$ cat src/rtl/serial_adder_pkg.sv
// Shared types for the digit-serial adder/subtractor core.
// FSM state encoding and add/sub operation codes.
package serial_adder_pkg;

  typedef enum logic [1:0] {
    IDLE = 2'd0,
    RUN  = 2'd1,
    DONE = 2'd2
  } state_t;

  localparam logic OP_ADD = 1'b0;
  localparam logic OP_SUB = 1'b1;

endpackage

$ cat src/rtl/serial_adder_core_fa_slice.sv
// Combinational DIGIT-bit ripple adder used once per RUN cycle.
// c_msb_in is the carry entering the top bit, used for signed overflow.
module fa_slice #(
  parameter int DIGIT = 4
) (
  input  logic [DIGIT-1:0] x,
  input  logic [DIGIT-1:0] y,
  input  logic             ci,
  output logic [DIGIT-1:0] s,
  output logic             co,
  output logic             c_msb_in
);

  logic c;

  always_comb begin
    c        = ci;
    c_msb_in = ci;
    s        = '0;
    for (int i = 0; i < DIGIT; i++) begin
      if (i == DIGIT - 1) c_msb_in = c;
      s[i] = x[i] ^ y[i] ^ c;
      c    = (x[i] & y[i]) | (c & (x[i] ^ y[i]));
    end
    co = c;
  end

endmodule

$ cat src/rtl/serial_adder_core.sv
// Digit-serial add/subtract core, DIGIT bits per cycle, valid/ready both sides.
// Define SERIAL_ADDER_OVF_EN to build the signed overflow flag.
module serial_adder_core
  import serial_adder_pkg::*;
#(
  parameter int WIDTH = 16,
  parameter int DIGIT = 4
) (
  input  logic             clk,
  input  logic             rst,
  input  logic             in_valid,
  output logic             in_ready,
  input  logic [WIDTH-1:0] a,
  input  logic [WIDTH-1:0] b,
  input  logic             cin,
  input  logic             sub,
  output logic             out_valid,
  input  logic             out_ready,
  output logic [WIDTH-1:0] sum,
  output logic             cout,
  output logic             ovf
);

  localparam int NDIG = WIDTH / DIGIT;
  localparam int CW   = (NDIG > 1) ? $clog2(NDIG) : 1;

  generate
    if ((DIGIT < 1) || (WIDTH % DIGIT != 0)) begin : g_bad_cfg
      $error("serial_adder_core: WIDTH must be a multiple of DIGIT");
    end
  endgenerate

  state_t           state_q, state_d;
  logic [WIDTH-1:0] a_q, a_d;
  logic [WIDTH-1:0] b_q, b_d;
  logic [WIDTH-1:0] sum_q, sum_d;
  logic [CW-1:0]    cnt_q, cnt_d;
  logic             carry_q, carry_d;
  logic             sub_q, sub_d;
  logic             cout_q, cout_d;

  logic [DIGIT-1:0] s_dig;
  logic             co;
  logic             c_msb;
  logic             last;

  fa_slice #(.DIGIT(DIGIT)) u_fa (
    .x        (a_q[DIGIT-1:0]),
    .y        (b_q[DIGIT-1:0]),
    .ci       (carry_q),
    .s        (s_dig),
    .co       (co),
    .c_msb_in (c_msb)
  );

  assign last      = (cnt_q == CW'(NDIG - 1));
  assign in_ready  = (state_q == IDLE);
  assign out_valid = (state_q == DONE);
  assign sum       = sum_q;
  assign cout      = cout_q;

  always_comb begin
    state_d = state_q;
    unique case (state_q)
      IDLE:    if (in_valid)  state_d = RUN;
      RUN:     if (last)      state_d = DONE;
      DONE:    if (out_ready) state_d = IDLE;
      default: state_d = IDLE;
    endcase
  end

  // Subtract runs as a + ~b + ~cin, so the final carry is an inverted borrow.
  always_comb begin
    a_d     = a_q;
    b_d     = b_q;
    sum_d   = sum_q;
    cnt_d   = cnt_q;
    carry_d = carry_q;
    sub_d   = sub_q;
    cout_d  = cout_q;
    if (state_q == IDLE && in_valid) begin
      a_d     = a;
      b_d     = (sub == OP_ADD) ? b : ~b;
      carry_d = (sub == OP_ADD) ? cin : ~cin;
      sub_d   = sub;
      cnt_d   = '0;
    end else if (state_q == RUN) begin
      a_d     = a_q >> DIGIT;
      b_d     = b_q >> DIGIT;
      sum_d   = (sum_q >> DIGIT) | (WIDTH'(s_dig) << (WIDTH - DIGIT));
      carry_d = co;
      cnt_d   = cnt_q + CW'(1);
      if (last) cout_d = co ^ (sub_q == OP_SUB);
    end
  end

  always_ff @(posedge clk) begin
    if (rst) begin
      state_q <= IDLE;
      a_q     <= '0;
      b_q     <= '0;
      sum_q   <= '0;
      cnt_q   <= '0;
      carry_q <= 1'b0;
      sub_q   <= 1'b0;
      cout_q  <= 1'b0;
    end else begin
      state_q <= state_d;
      a_q     <= a_d;
      b_q     <= b_d;
      sum_q   <= sum_d;
      cnt_q   <= cnt_d;
      carry_q <= carry_d;
      sub_q   <= sub_d;
      cout_q  <= cout_d;
    end
  end

`ifdef SERIAL_ADDER_OVF_EN
  logic ovf_q;

  always_ff @(posedge clk) begin
    if (rst)                        ovf_q <= 1'b0;
    else if (state_q == RUN && last) ovf_q <= c_msb ^ co;
  end

  assign ovf = ovf_q;
`else
  logic ovf_unused;

  assign ovf_unused = c_msb;
  assign ovf        = 1'b0;
`endif

endmodule

$ cat config.mk
export PLATFORM = asap7
export DESIGN_NAME = serial_adder_core
export DESIGN_NICKNAME = d
export VERILOG_FILES = /design/src/rtl/serial_adder_pkg.sv /design/src/rtl/serial_adder_core_fa_slice.sv /design/src/rtl/serial_adder_core.sv
export SDC_FILE = /design/constraint.sdc
export NUM_CORES = 1
export LEC_CHECK = 0
export BUFFER_PORTS_ARGS = -buffer_cell BUFx2_ASAP7_75t_R
export CORE_ASPECT_RATIO = 0.9
export CORE_MARGIN = 1.2
export CORE_UTILIZATION = 60
export CORNER = BC
export CTS_CLUSTER_SIZE = 40
export DETAILED_ROUTE_END_ITERATION = 8
export PLACE_DENSITY_LB_ADDON = 0.2
export SETUP_SLACK_MARGIN = 20.0
export SKIP_CTS_REPAIR_TIMING = 1
export SLEW_MARGIN = 20
export SYNTH_ARGS = -nofsm -noshare
export SYNTH_HDL_FRONTEND = slang
export SYNTH_SLANG_ARGS = --single-unit
$ cat constraint.sdc
# times in ps, capacitances in fF
create_clock -name clk -period 476 [get_ports clk]
set_clock_uncertainty 5 [all_clocks]
set_input_delay 47.6 -clock clk [delete_from_list [all_inputs] [get_ports clk]]
set_output_delay 47.6 -clock clk [all_outputs]
set_load 2 [all_outputs]
# After elaboration in Yosys (flattened, before gate mapping)

Index checks and enable logic that the tools add are counted.

$add $sub $neg: 1
Equality and inequality tests: 6
Mux-type cells: 12
Bitwise gates (word level): 25
Reductions and logical operators: 7

Operators by type and width:

| kind                                                                    | number |
|---|---|
| 16-bit two-way mux                                                      | 5 |
| 16-bit inverter                                                         | 1 |
| 12-bit by 16-bit OR with 16-bit output                                  | 1 |
| 1-bit XOR                                                               | 9 |
| 1-bit bitwise AND                                                       | 8 |
| 2-bit two-way mux                                                       | 3 |
| 2-bit one-hot mux with 3 select lines                                   | 1 |
| 3-bit AND reduction                                                     | 2 |
| 2-bit == test, second input constant                                    | 2 |
| 2-bit inequality test, second input constant                            | 2 |
| 1-bit OR                                                                | 4 |
| 1-bit two-way mux                                                       | 3 |
| 2-bit by 1-bit adder with 2-bit output, second input constant           | 1 |
| 2-bit by 1-bit == test with 1-bit output, second input constant         | 1 |
| 2-bit logical NOT                                                       | 1 |
| 2-bit by 1-bit inequality test with 1-bit output, second input constant | 1 |
| 1-bit inverter                                                          | 2 |
| 2-bit AND reduction                                                     | 1 |
| 2-bit nonzero test                                                      | 1 |
| 2-bit OR reduction                                                      | 1 |
| 1-bit logical AND                                                       | 1 |

Bits in registers: 55
Input bits: 38
Output and inout port bits: 20
Logic and storage cells: 59

# Longest topological paths before layout

Gate-level depths: netlist (run 1).

Depth after elaboration: 11
Mapped depth: 11

# By module

A second synthesis (run 1) with hierarchy kept.

Cells, all modules: 293
Area total of the unflattened synthesis: 39.803 µm²

By module, submodules not included:

| module            | times used | cells an instance | area an instance (µm²) |
|---|---|---|---|
| serial_adder_core | 1          | 281               | 38.404 |
| fa_slice          | 1          | 12                | 1.400 |

# Worst setup path before layout (run 1)

Ideal clock, no wire load.

Kind: register to register
Start: reg a_q[0]
End: reg cout_q (netlist: cout)
Setup time: 15.2 ps
Arrival time: 201.4 ps
Data required time: 455.8 ps
Setup slack: 254.4 ps
Cell stages (with the launch flop): 11
Path buffers: 0
Clock period less this slack: 221.6 ps
Cell sequence: DFFHQNx1 -> INVx1 -> FAx1 -> INVx1 -> FAx1 -> INVx1 -> FAx1 -> INVx1 -> FAx1 -> XOR2x2 -> OA211x2

Cells in the longest elaborated chain, start to end: 10
Elaborated cells on any way between the ends: 11
Classes of those cells: bitwise: 11

Ends and longest elaborated chain:

| what                   | line                             | RTL |
|---|---|---|
| start, declared        | serial_adder_core.sv:34          | `logic [WIDTH-1:0] a_q, a_d;` |
| start signal, assigned | serial_adder_core.sv:100         | `a_q <= '0;` |
| start signal, assigned | serial_adder_core.sv:109         | `a_q <= a_d;` |
| 1-bit XOR              | serial_adder_core_fa_slice.sv:23 | `c = (x[i] & y[i]) \| (c & (x[i] ^ y[i]));` |
| 1-bit bitwise AND      | serial_adder_core_fa_slice.sv:23 |  |
| 1-bit OR *             | serial_adder_core_fa_slice.sv:23 |  |
| 1-bit bitwise AND *    | serial_adder_core_fa_slice.sv:23 |  |
| 1-bit OR *             | serial_adder_core_fa_slice.sv:23 |  |
| 1-bit bitwise AND *    | serial_adder_core_fa_slice.sv:23 |  |
| 1-bit OR *             | serial_adder_core_fa_slice.sv:23 |  |
| 1-bit bitwise AND *    | serial_adder_core_fa_slice.sv:23 |  |
| 1-bit OR *             | serial_adder_core_fa_slice.sv:23 |  |
| 1-bit XOR *            | serial_adder_core.sv:93          | `if (last) cout_d = co ^ (sub_q == OP_SUB);` |
| end signal, assigned   | serial_adder_core.sv:115         | `cout_q <= cout_d;` |
| end, declared          | serial_adder_core.sv:40          | `logic cout_q, cout_d;` |

Every way passes the cells marked *; elsewhere a longest branch is shown, timed or not.
A chain may end at the register's enable or synchronous reset.

# Worst setup path after layout (run 1)

Start: reg state_q[1]
End: out out_valid

Cells in the longest elaborated chain, start to end: 1

Ends and longest elaborated chain:

| what                   | line                     | RTL |
|---|---|---|
| start, declared        | serial_adder_core.sv:33  | `state_t state_q, state_d;` |
| start signal, assigned | serial_adder_core.sv:108 | `state_q <= state_d;` |
| 2-bit == test          | serial_adder_core.sv:58  | `assign out_valid = (state_q == DONE);` |
| end, declared          | serial_adder_core.sv:17  | `output logic out_valid,` |

No other way between the ends.

==> impl_metrics.py, run 1 <==
metrics = {
    "outcome": {
        "outcome": "completed",
    },
    "grt": {
        "grt.total_usage": 0.0745,
        "grt_pass1_vias": 2393,
        "overflow": 0,
        "grt_max_degree": 35,
        "grt_pass1_wl_mm": 1.06,
    },
    "routing": {
        "wl_per_cell_microns": 1.70,
        "drtIter0Drc": 154,
        "drt-pass1-iter-count": 4,
        "finalWirelength_microns": 650,
        "drcViolationCount": 0,
        "final_antenna_net_count": 0,
        "vias_per_cell": 6.67,
        "num_vias": 2554,
    },
    "layout": {
        "syn_to_final_growth_pct": 12.3,
        "final_nets": 370,
        "final_common_cell": "BUFx2",
        "final_cell_mix": "BUFx2, DFFHQNx1, INVx1",
        "drive_gt1_frac": 0.426,
        "fillCellCount": 317,
        "instances_no_fill": 383,
        "antenna_cells": 0,
    },
    "clocking": {
        "cts_root_buf": "BUFx2",
        "path_clk_slew_ps": 35,
        "htreeDepth": 2,
        "numCtsBuffers": 5,
        "clk_path_buf_depth": 2,
        "clock-sinks": 55,
        "clock_latency_ps": 43,
        "cts_tree": "done",
    },
    "power_and_ir_drop": {
        "p_int_uw": 285,
        "ir_worst_vdd_mv": 2.34,
        "p_switching_uw": 99.1,
        "clkPwrFrac": 0.281,
        "p_seq_frac": 0.511,
        "p_leak_uw": 0.0272,
        "power_density_nw_per_um2": 8850,
        "switching_share": 0.258,
        "p_comb_frac": 0.209,
    },
    "floorplan": {
        "fp.dieW_microns": 10.9,
        "fp.dieH_microns": 10.0,
        "io_pins": 58,
        "core_area_sq_um": 61.0,
        "start_util": 0.633,
        "dieArea_sq_um": 109,
        "num_rows": 27,
    },
    "worst_setup_path": {
        "max_stage_delay_ps": 99,
        "crit_path_cell_trace": "INVx1, AND2x2, BUFx2",
        "crit_type": "reg -> out",
        "cp.required_ps": 423,
        "crit_slowest_cell": "DFFHQNx1",
        "worst_setup_path_end_kind": "output port",
        "critPathArrivalTime_ps": 196,
        "r2r_cells": 4,
        "crit_path_max_fanout": 24,
        "critPathLaunchType": "register",
    },
    "synthesis": {
        "synth_nets": 327,
        "yosysWarnings": 1,
        "synth.area.top_cells": "DFFHQNx1, XOR2x2, INVx1",
        "post-synth-top-area-fraction": 0.415,
        "yosys.cell_types.count": 29,
        "avgSynthCellArea_sq_um": 0.136,
        "ys_ff_latch": 55,
        "syn-cell-area_sq_um": 38.6,
        "seq_area_frac_synth": 0.415,
        "synth_cells": 285,
        "synth_area_leader_cell": "DFFHQNx1",
    },
    "sta": {
        "tightest_slew_ps": 145,
        "slew_violations": 0,
        "setup_viol": 0,
        "post-route-min-period_ps": 249,
        "rsz0062_at_grt": "false",
        "relSlewSlack": 0.547,
        "fin_crit_sh": 0.523,
        "setup_tns_ps": 0,
        "hold_violations": 0,
        "max_freq_mhz": 4020,
    },
    "hold_path": {
        "hold_path.class": "in -> reg",
        "whs_path_depth": 3,
    },
    "placed_design": {
        "gp_congestion": 0.527,
        "place.port_buffers": 56,
        "dp_hpwl_microns": 484,
        "placedCellCount": 375,
    },
    "job": {
        "cap_viol_max_count": 0,
    },
}
==> final timing paths <==
kind,startpoint,to,slack [ps]
setup / recovery,state_q[1],out_valid,227
hold / removal,out_ready,state_q[1],15
setup reg to reg,state_q[1],carry_q,234
hold reg to reg,b_q[14],b_q[10],41
==> synth_stat cells (all sizes together) <==
master,count
OA211,17
AND2,13
INV,50
FA,4
AOI21,5
OA21,10
XOR2,18
BUF,20
OR3,6
NOR2,12
OAI21,1
AO222,12
DFFHQN,55
AO32,13
AND3,4
AO21,18
TIELO,1
OR4,1
XNOR2,1
NAND2,24
==> state kept, by name (all words and copies together) (netlist names) <==
signal and flops:
carry_q 1, a_q 16, sum 16, cnt_q 2, b_q 16, state_q 2
cout 1, sub_q 1
==> through the flow <==
step	total power, uW	hold WS [ps]	cell area, sq um	setup WS, ps	util
after global placement	282	39.8	42.4	218	0.694
final	384	15.3	43.4	227	0.711
after detailed placement	283	39.6	42.4	216	0.694
after CTS	385	14.4	43.4	227	0.711
after global routing	394	12.3	43.4	217	0.711
after floorplan	270	38.7	38.6	254	-
==> cell type report <==
cell class	instances	area (sq um)	share of cell area
Sequential cell	55	16.0	0.370
Inverter	50	2.23	0.0514
Clock buffer	8	1.04	0.0239
Multi-Input combinational cell	159	18.4	0.424
Timing Repair Buffer	56	4.08	0.0941
Tie cell	1	0.0437	0.00101
Tap cell	54	1.57	0.0363
==> critical path, delay by kind of cell (launching register included) <==
| family | cells | cell delay [ps] |
|---|---|---|
| DFF | 1 | 99 |
| and+or+nand+nor | 1 | 19 |
| buffers and inverters | 2 | 33 |
==> metal layers <==
| metal | up-vias | GRT usage | wire [microns] |
|---|---|---|---|
| M2 | 1345 | 0.169 | 258 |
| M3 | 145 | 0.142 | 296 |
| M5 | 0 | 0.0252 | 32 |
| M6 | 0 | 0 | 0 |
| M1 | 1027 | - | - |
| M4 | 37 | 0.0277 | 63 |
| M7 | - | 0 | 0 |
==> power by group through the flow <==
stage	Sequential [uW]	Combinational, uW	Clock [uW]
finish	196	80.1	108
global route	197	84.1	113
CTS	196	80.4	108
detailed placement	203	80.2	0
global placement	202	79.5	0
floorplan	202	67.6	0
==> logic make-up after synthesis <==
group | count (synthesis) | synth area share
buffers and inverters | 70 | 0.108
AO/OA/AOI/OAI | 76 | 0.231
flip-flops | 55 | 0.415
other | 1 | 0.00113
XOR/XNOR | 19 | 0.0789
adder cells (fa/ha/maj) | 4 | 0.0211
AND/OR/NAND/NOR | 60 | 0.145
Note: power is estimated with default switching activity, not from simulation.
==> run 2, diff against run 1 <==
- CORE_UTILIZATION: 60 -> 50
- clock period: 476 -> 199 ps (I/O delays scaled with it)
==> impl_metrics.py, run 2 (synthesized netlist as in run 1, its figures left out) <==
metrics = {
    "outcome": {
        "outcome": "finished, violations left",
        "violations": "setup timing",
    },
    "power_and_ir_drop": {
        "switching_share": 0.269,
        "p_comb_frac": 0.225,
        "p_switching_uw": 249,
        "p_int_uw": 677,
        "power_density_nw_per_um2": 20000,
        "p_leak_uw": 0.0298,
        "clkPwrFrac": 0.268,
        "ir_worst_vdd_mv": 4.56,
        "p_seq_frac": 0.507,
    },
    "routing": {
        "final_antenna_net_count": 0,
        "finalWirelength_microns": 719,
        "drt-pass1-iter-count": 4,
        "m3_length_microns": 331,
        "num_vias": 2668,
        "wl_m4_microns": 63,
        "vias_per_cell": 6.29,
        "wl_m2_microns": 281,
        "drcViolationCount": 0,
        "drtIter0Drc": 63,
        "wl_per_cell_microns": 1.70,
    },
    "worst_setup_path": {
        "critPathLaunchType": "register",
        "crit_slowest_cell": "DFFHQNx1",
        "max_stage_delay_ps": 44,
        "crit_path_cell_trace": "INVx1, FAx1, INVx1, FAx1, INVx1, FAx1, INVx1, FAx1, XOR2x2, OA211x2",
        "crit_type": "reg -> reg",
        "worst_setup_path_end_kind": "register",
        "crit_path_max_fanout": 2,
        "critPathArrivalTime_ps": 257,
        "crit_family": "adder cells",
        "cp.required_ps": 230,
        "crit_buf_inv": 4,
    },
    "clocking": {
        "clk_path_buf_depth": 2,
        "clock_latency_ps": 44,
        "numCtsBuffers": 5,
        "cts_root_buf": "BUFx2",
        "clock-sinks": 55,
        "cts_tree": "done",
        "path_clk_slew_ps": 35,
        "htreeDepth": 2,
    },
    "grt": {
        "grt_pass1_vias": 2471,
        "grt.total_usage": 0.0702,
        "grt_max_degree": 27,
        "grt_pass1_wl_mm": 1.13,
        "overflow": 0,
    },
    "layout": {
        "regArea_sq_um": 16.1,
        "fin_util": 0.624,
        "syn_to_final_growth_pct": 20.0,
        "multi_input_area_sq_um": 18.5,
        "antenna_cells": 0,
        "final_nets": 405,
        "final_common_cell": "BUFx2",
        "instances_no_fill": 424,
        "drive_gt1_frac": 0.489,
        "fillCellCount": 406,
        "final_cell_mix": "BUFx2, DFFHQNx1, INVx1",
    },
    "hold_path": {
        "hold_path.class": "in -> reg",
    },
    "sta": {
        "slew_violations": 0,
        "setup_tns_ps": -68.7,
        "setup_viol": 3,
        "rsz0062_at_grt": "true",
        "max_freq_mhz": 4430,
        "post-route-min-period_ps": 226,
        "fin_crit_sh": 1.13,
        "tightest_slew_ps": 62.2,
        "hold_violations": 0,
        "relSlewSlack": 0.806,
        "layout_setup_ws_ps": -26.8,
    },
    "floorplan": {
        "fp.dieH_microns": 10.7,
        "dieArea_sq_um": 125,
        "io_pins": 58,
        "fp.dieW_microns": 11.7,
        "core_area_sq_um": 74.4,
        "start_util": 0.520,
        "num_rows": 30,
    },
    "job": {
        "cap_viol_max_count": 0,
    },
    "placed_design": {
        "dp_hpwl_microns": 517,
        "place.port_buffers": 56,
        "placedCellCount": 391,
        "gp_congestion": 0.530,
    },
}
[run 2: cell count changes in the layout (fill, tap and decap cells not counted), sizes merged]
cell  change
BUF      +34
INV       +1
[run 2: final cells by class]
class,count,share of cell area
tap,60,0.0377
clock inverter,1,0.00251
multi-input combinational,159,0.398
timing repair buffer,91,0.149
inverter,50,0.0481
sequential,55,0.346
tie,1,0.000943
clock buffer,7,0.0179
[run 2: metal layers]
layer,GRT usage,part of all wire
M2,0.158,0.39
M3,0.129,0.46
M4,0.0293,0.088
M5,0.0282,0.058
M6,0,0
M7,0,0
[run 2: worst reg2reg max path, delay by kind of cell (launching register included)]
family	cells	stage delay [ps]
xor+xnor	1	30
compound gates	1	18
flops	1	44
buf+inv	4	48
fa+ha+maj	4	74
[run 2: path summary, 6_finish.rpt]
| kind | startpoint | end | slack [ps] | cells past startpoint |
|---|---|---|---|---|
| setup / recovery | a_q[0] | cout | -27 | 10 |
| hold / removal | a[0] | a_q[0] | 2 | 3 |
| hold reg to reg | b_q[12] | b_q[8] | 42 | 2 |
| setup reg to reg | a_q[0] | cout | -27 | 10 |
[run 2: power groups by stage]
stage,sequential (uW),combinational (uW),clock (uW)
global placement,484,197,0
finish,469,208,248
CTS,469,198,253
global route,471,218,262
floorplan,483,162,0
detailed placement,484,198,0
[run 2: metrics by stage]
stage          hold WS, ps  worst slack, ps  power, uW  area, sq um
2_1_floorplan         22.7            -21.9        645         38.6
6_report              2.42            -26.8        925         46.4
4_1_cts              -15.6            -29.8        920         44.4
3_3_place_gp          34.6            -23.4        681         43.4
5_1_grt              0.241            -34.9        951         46.4
3_5_place_dp          34.8            -30.0        682         43.4
==> run 3, diff against run 2 <==
- CORE_MARGIN: 1.2 -> default
- SKIP_CTS_REPAIR_TIMING: 1 -> default
==> impl_metrics.py, run 3 (synthesized netlist as in run 1, its figures left out) <==
metrics = {
    "floorplan": {
        "core_area_sq_um": 74.8,
        "io_pins": 58,
        "fp.dieH_microns": 10.3,
        "start_util": 0.517,
        "num_rows": 30,
        "fp.dieW_microns": 11.3,
        "dieArea_sq_um": 116,
    },
    "sta": {
        "relSlewSlack": 0.797,
        "tightest_slew_ps": 64.9,
        "hold_violations": 0,
        "setup_tns_ps": -61.2,
        "rsz0062_at_grt": "true",
        "setup_viol": 3,
        "post-route-min-period_ps": 223,
        "slew_violations": 0,
        "layout_setup_ws_ps": -24.3,
        "max_freq_mhz": 4480,
        "hold_slack_ps": 3.87,
        "fin_crit_sh": 1.12,
    },
    "layout": {
        "fin_util": 0.619,
        "fillCellCount": 458,
        "final_nets": 405,
        "regArea_sq_um": 16.0,
        "design_area_sq_um": 46.3,
        "antenna_cells": 0,
        "drive_gt1_frac": 0.481,
        "final_cell_mix": "BUFx2, DFFHQNx1, INVx1",
        "multi_input_area_sq_um": 18.4,
        "syn_to_final_growth_pct": 19.7,
        "final_common_cell": "BUFx2",
    },
    "clocking": {
        "cts_root_buf": "BUFx2",
        "cts.repair.resized": 0,
        "clock-sinks": 55,
        "numCtsBuffers": 5,
        "clock_latency_ps": 44,
        "clk_path_buf_depth": 2,
        "htreeDepth": 2,
        "path_clk_slew_ps": 37,
        "cts_tree": "done",
    },
    "grt": {
        "grt_pass1_vias": 2675,
        "grt.total_usage": 0.0749,
        "grt_max_degree": 33,
        "grt_pass1_wl_mm": 1.15,
        "overflow": 0,
    },
    "power_and_ir_drop": {
        "p_comb_frac": 0.231,
        "ir_worst_vdd_mv": 4.82,
        "p_int_uw": 647,
        "power_density_nw_per_um2": 19400,
        "p_switching_uw": 251,
        "power_uw": 899,
        "p_seq_frac": 0.522,
        "clkPwrFrac": 0.247,
        "p_leak_uw": 0.0291,
        "switching_share": 0.280,
    },
    "routing": {
        "drt-pass1-iter-count": 4,
        "wl_per_cell_microns": 1.65,
        "vias_per_cell": 6.41,
        "drcViolationCount": 0,
        "drtIter0Drc": 93,
        "final_antenna_net_count": 0,
        "finalWirelength_microns": 698,
        "num_vias": 2719,
    },
    "placed_design": {
        "gp_congestion": 0.513,
        "place_area_sq_um": 43.4,
        "place.port_buffers": 56,
        "dp_hpwl_microns": 489,
    },
    "worst_setup_path": {
        "r2r_start": "a_q[0]",
        "crit_path_max_fanout": 2,
        "cp.required_ps": 231,
        "critPathArrivalTime_ps": 255,
        "critPathLaunch": "a_q[0]",
        "worst_setup_path_end_kind": "register",
        "critPathLaunchType": "register",
        "r2r_setup_slack_ps": -24,
        "crit_type": "reg -> reg",
    },
    "outcome": {
        "violations": "setup timing",
        "outcome": "finished, violations left",
    },
    "job": {
        "cap_viol_max_count": 0,
    },
    "hold_path": {
        "hold_path.startpoint": "b[3]",
        "hold_path.class": "in -> reg",
    },
}
run 3: cell count changes in the layout (fill, tap and decap cells not counted):
cell          previous run  this run
CKINVDCx5p33             0         1
BUFx6f                   1         0
INVx6                    1         0
BUFx12                   2         1
NOR2x2                   2         1
DFFHQNx2                 1         0
AND3x1                   2         3
DFFHQNx1                54        55
AND3x2                   1         0
BUFx3                   13        11
NOR2x1                  10        11
INVx5                    0         1
BUFx2                   82        85
run 3: routing by layer:
metal  track usage  up-vias  wire [microns]
M2           0.175     1453             287
M1               -     1097               -
M3           0.136      129             317
M7               0        -               0
M4          0.0268       40              56
M5          0.0305        0              37
M6               0        0               0
run 3: layout make-up:
type,count,area share
clock buffers,6,0.0129
flip-flops and latches,55,0.347
repair buffers,91,0.147
well taps,60,0.0378
tie cells,1,0.000945
clock inverters,2,0.00914
inverters,50,0.0482
multi-input cells,159,0.397
run 3: power by group through the flow:
stage | Clock, uW | Sequential, uW | Combinational, uW
2_1_floorplan | 0 | 483 | 162
3_3_place_gp | 0 | 484 | 197
3_5_place_dp | 0 | 484 | 198
4_1_cts | 226 | 469 | 208
5_1_grt | 235 | 471 | 217
6_report | 222 | 469 | 208
run 3: what timing repair did:
action                                  4_1_cts  5_1_grt
setup buffers                                 1        0
hold buffers                                 23        1
endpoints found under the setup margin        5       21
pin swaps                                     1        0
endpoints found under the hold margin        20        1
run 3: stage by stage:
step,setup slack [ps],cells
2_1_floorplan,-21.9,285
3_3_place_gp,-23.7,391
3_5_place_dp,-26.9,391
4_1_cts,-26.0,423
5_1_grt,-35.9,424
6_report,-24.3,424
run 3: worst paths after layout:
kind,to,cells after the start
setup / recovery,cout,10
hold / removal,b_q[3],3
setup reg to reg,cout,10
hold reg to reg,b_q[14],2
run 3: worst max-delay path: stages, from the launching register on:
cell and delay (ps):
DFFHQNx1 45, INVx1 12, FAx1 17, INVx1 12, FAx1 17, INVx1 12
FAx1 17, INVx1 12, FAx1 22, XOR2x2 29, OA211x2 18
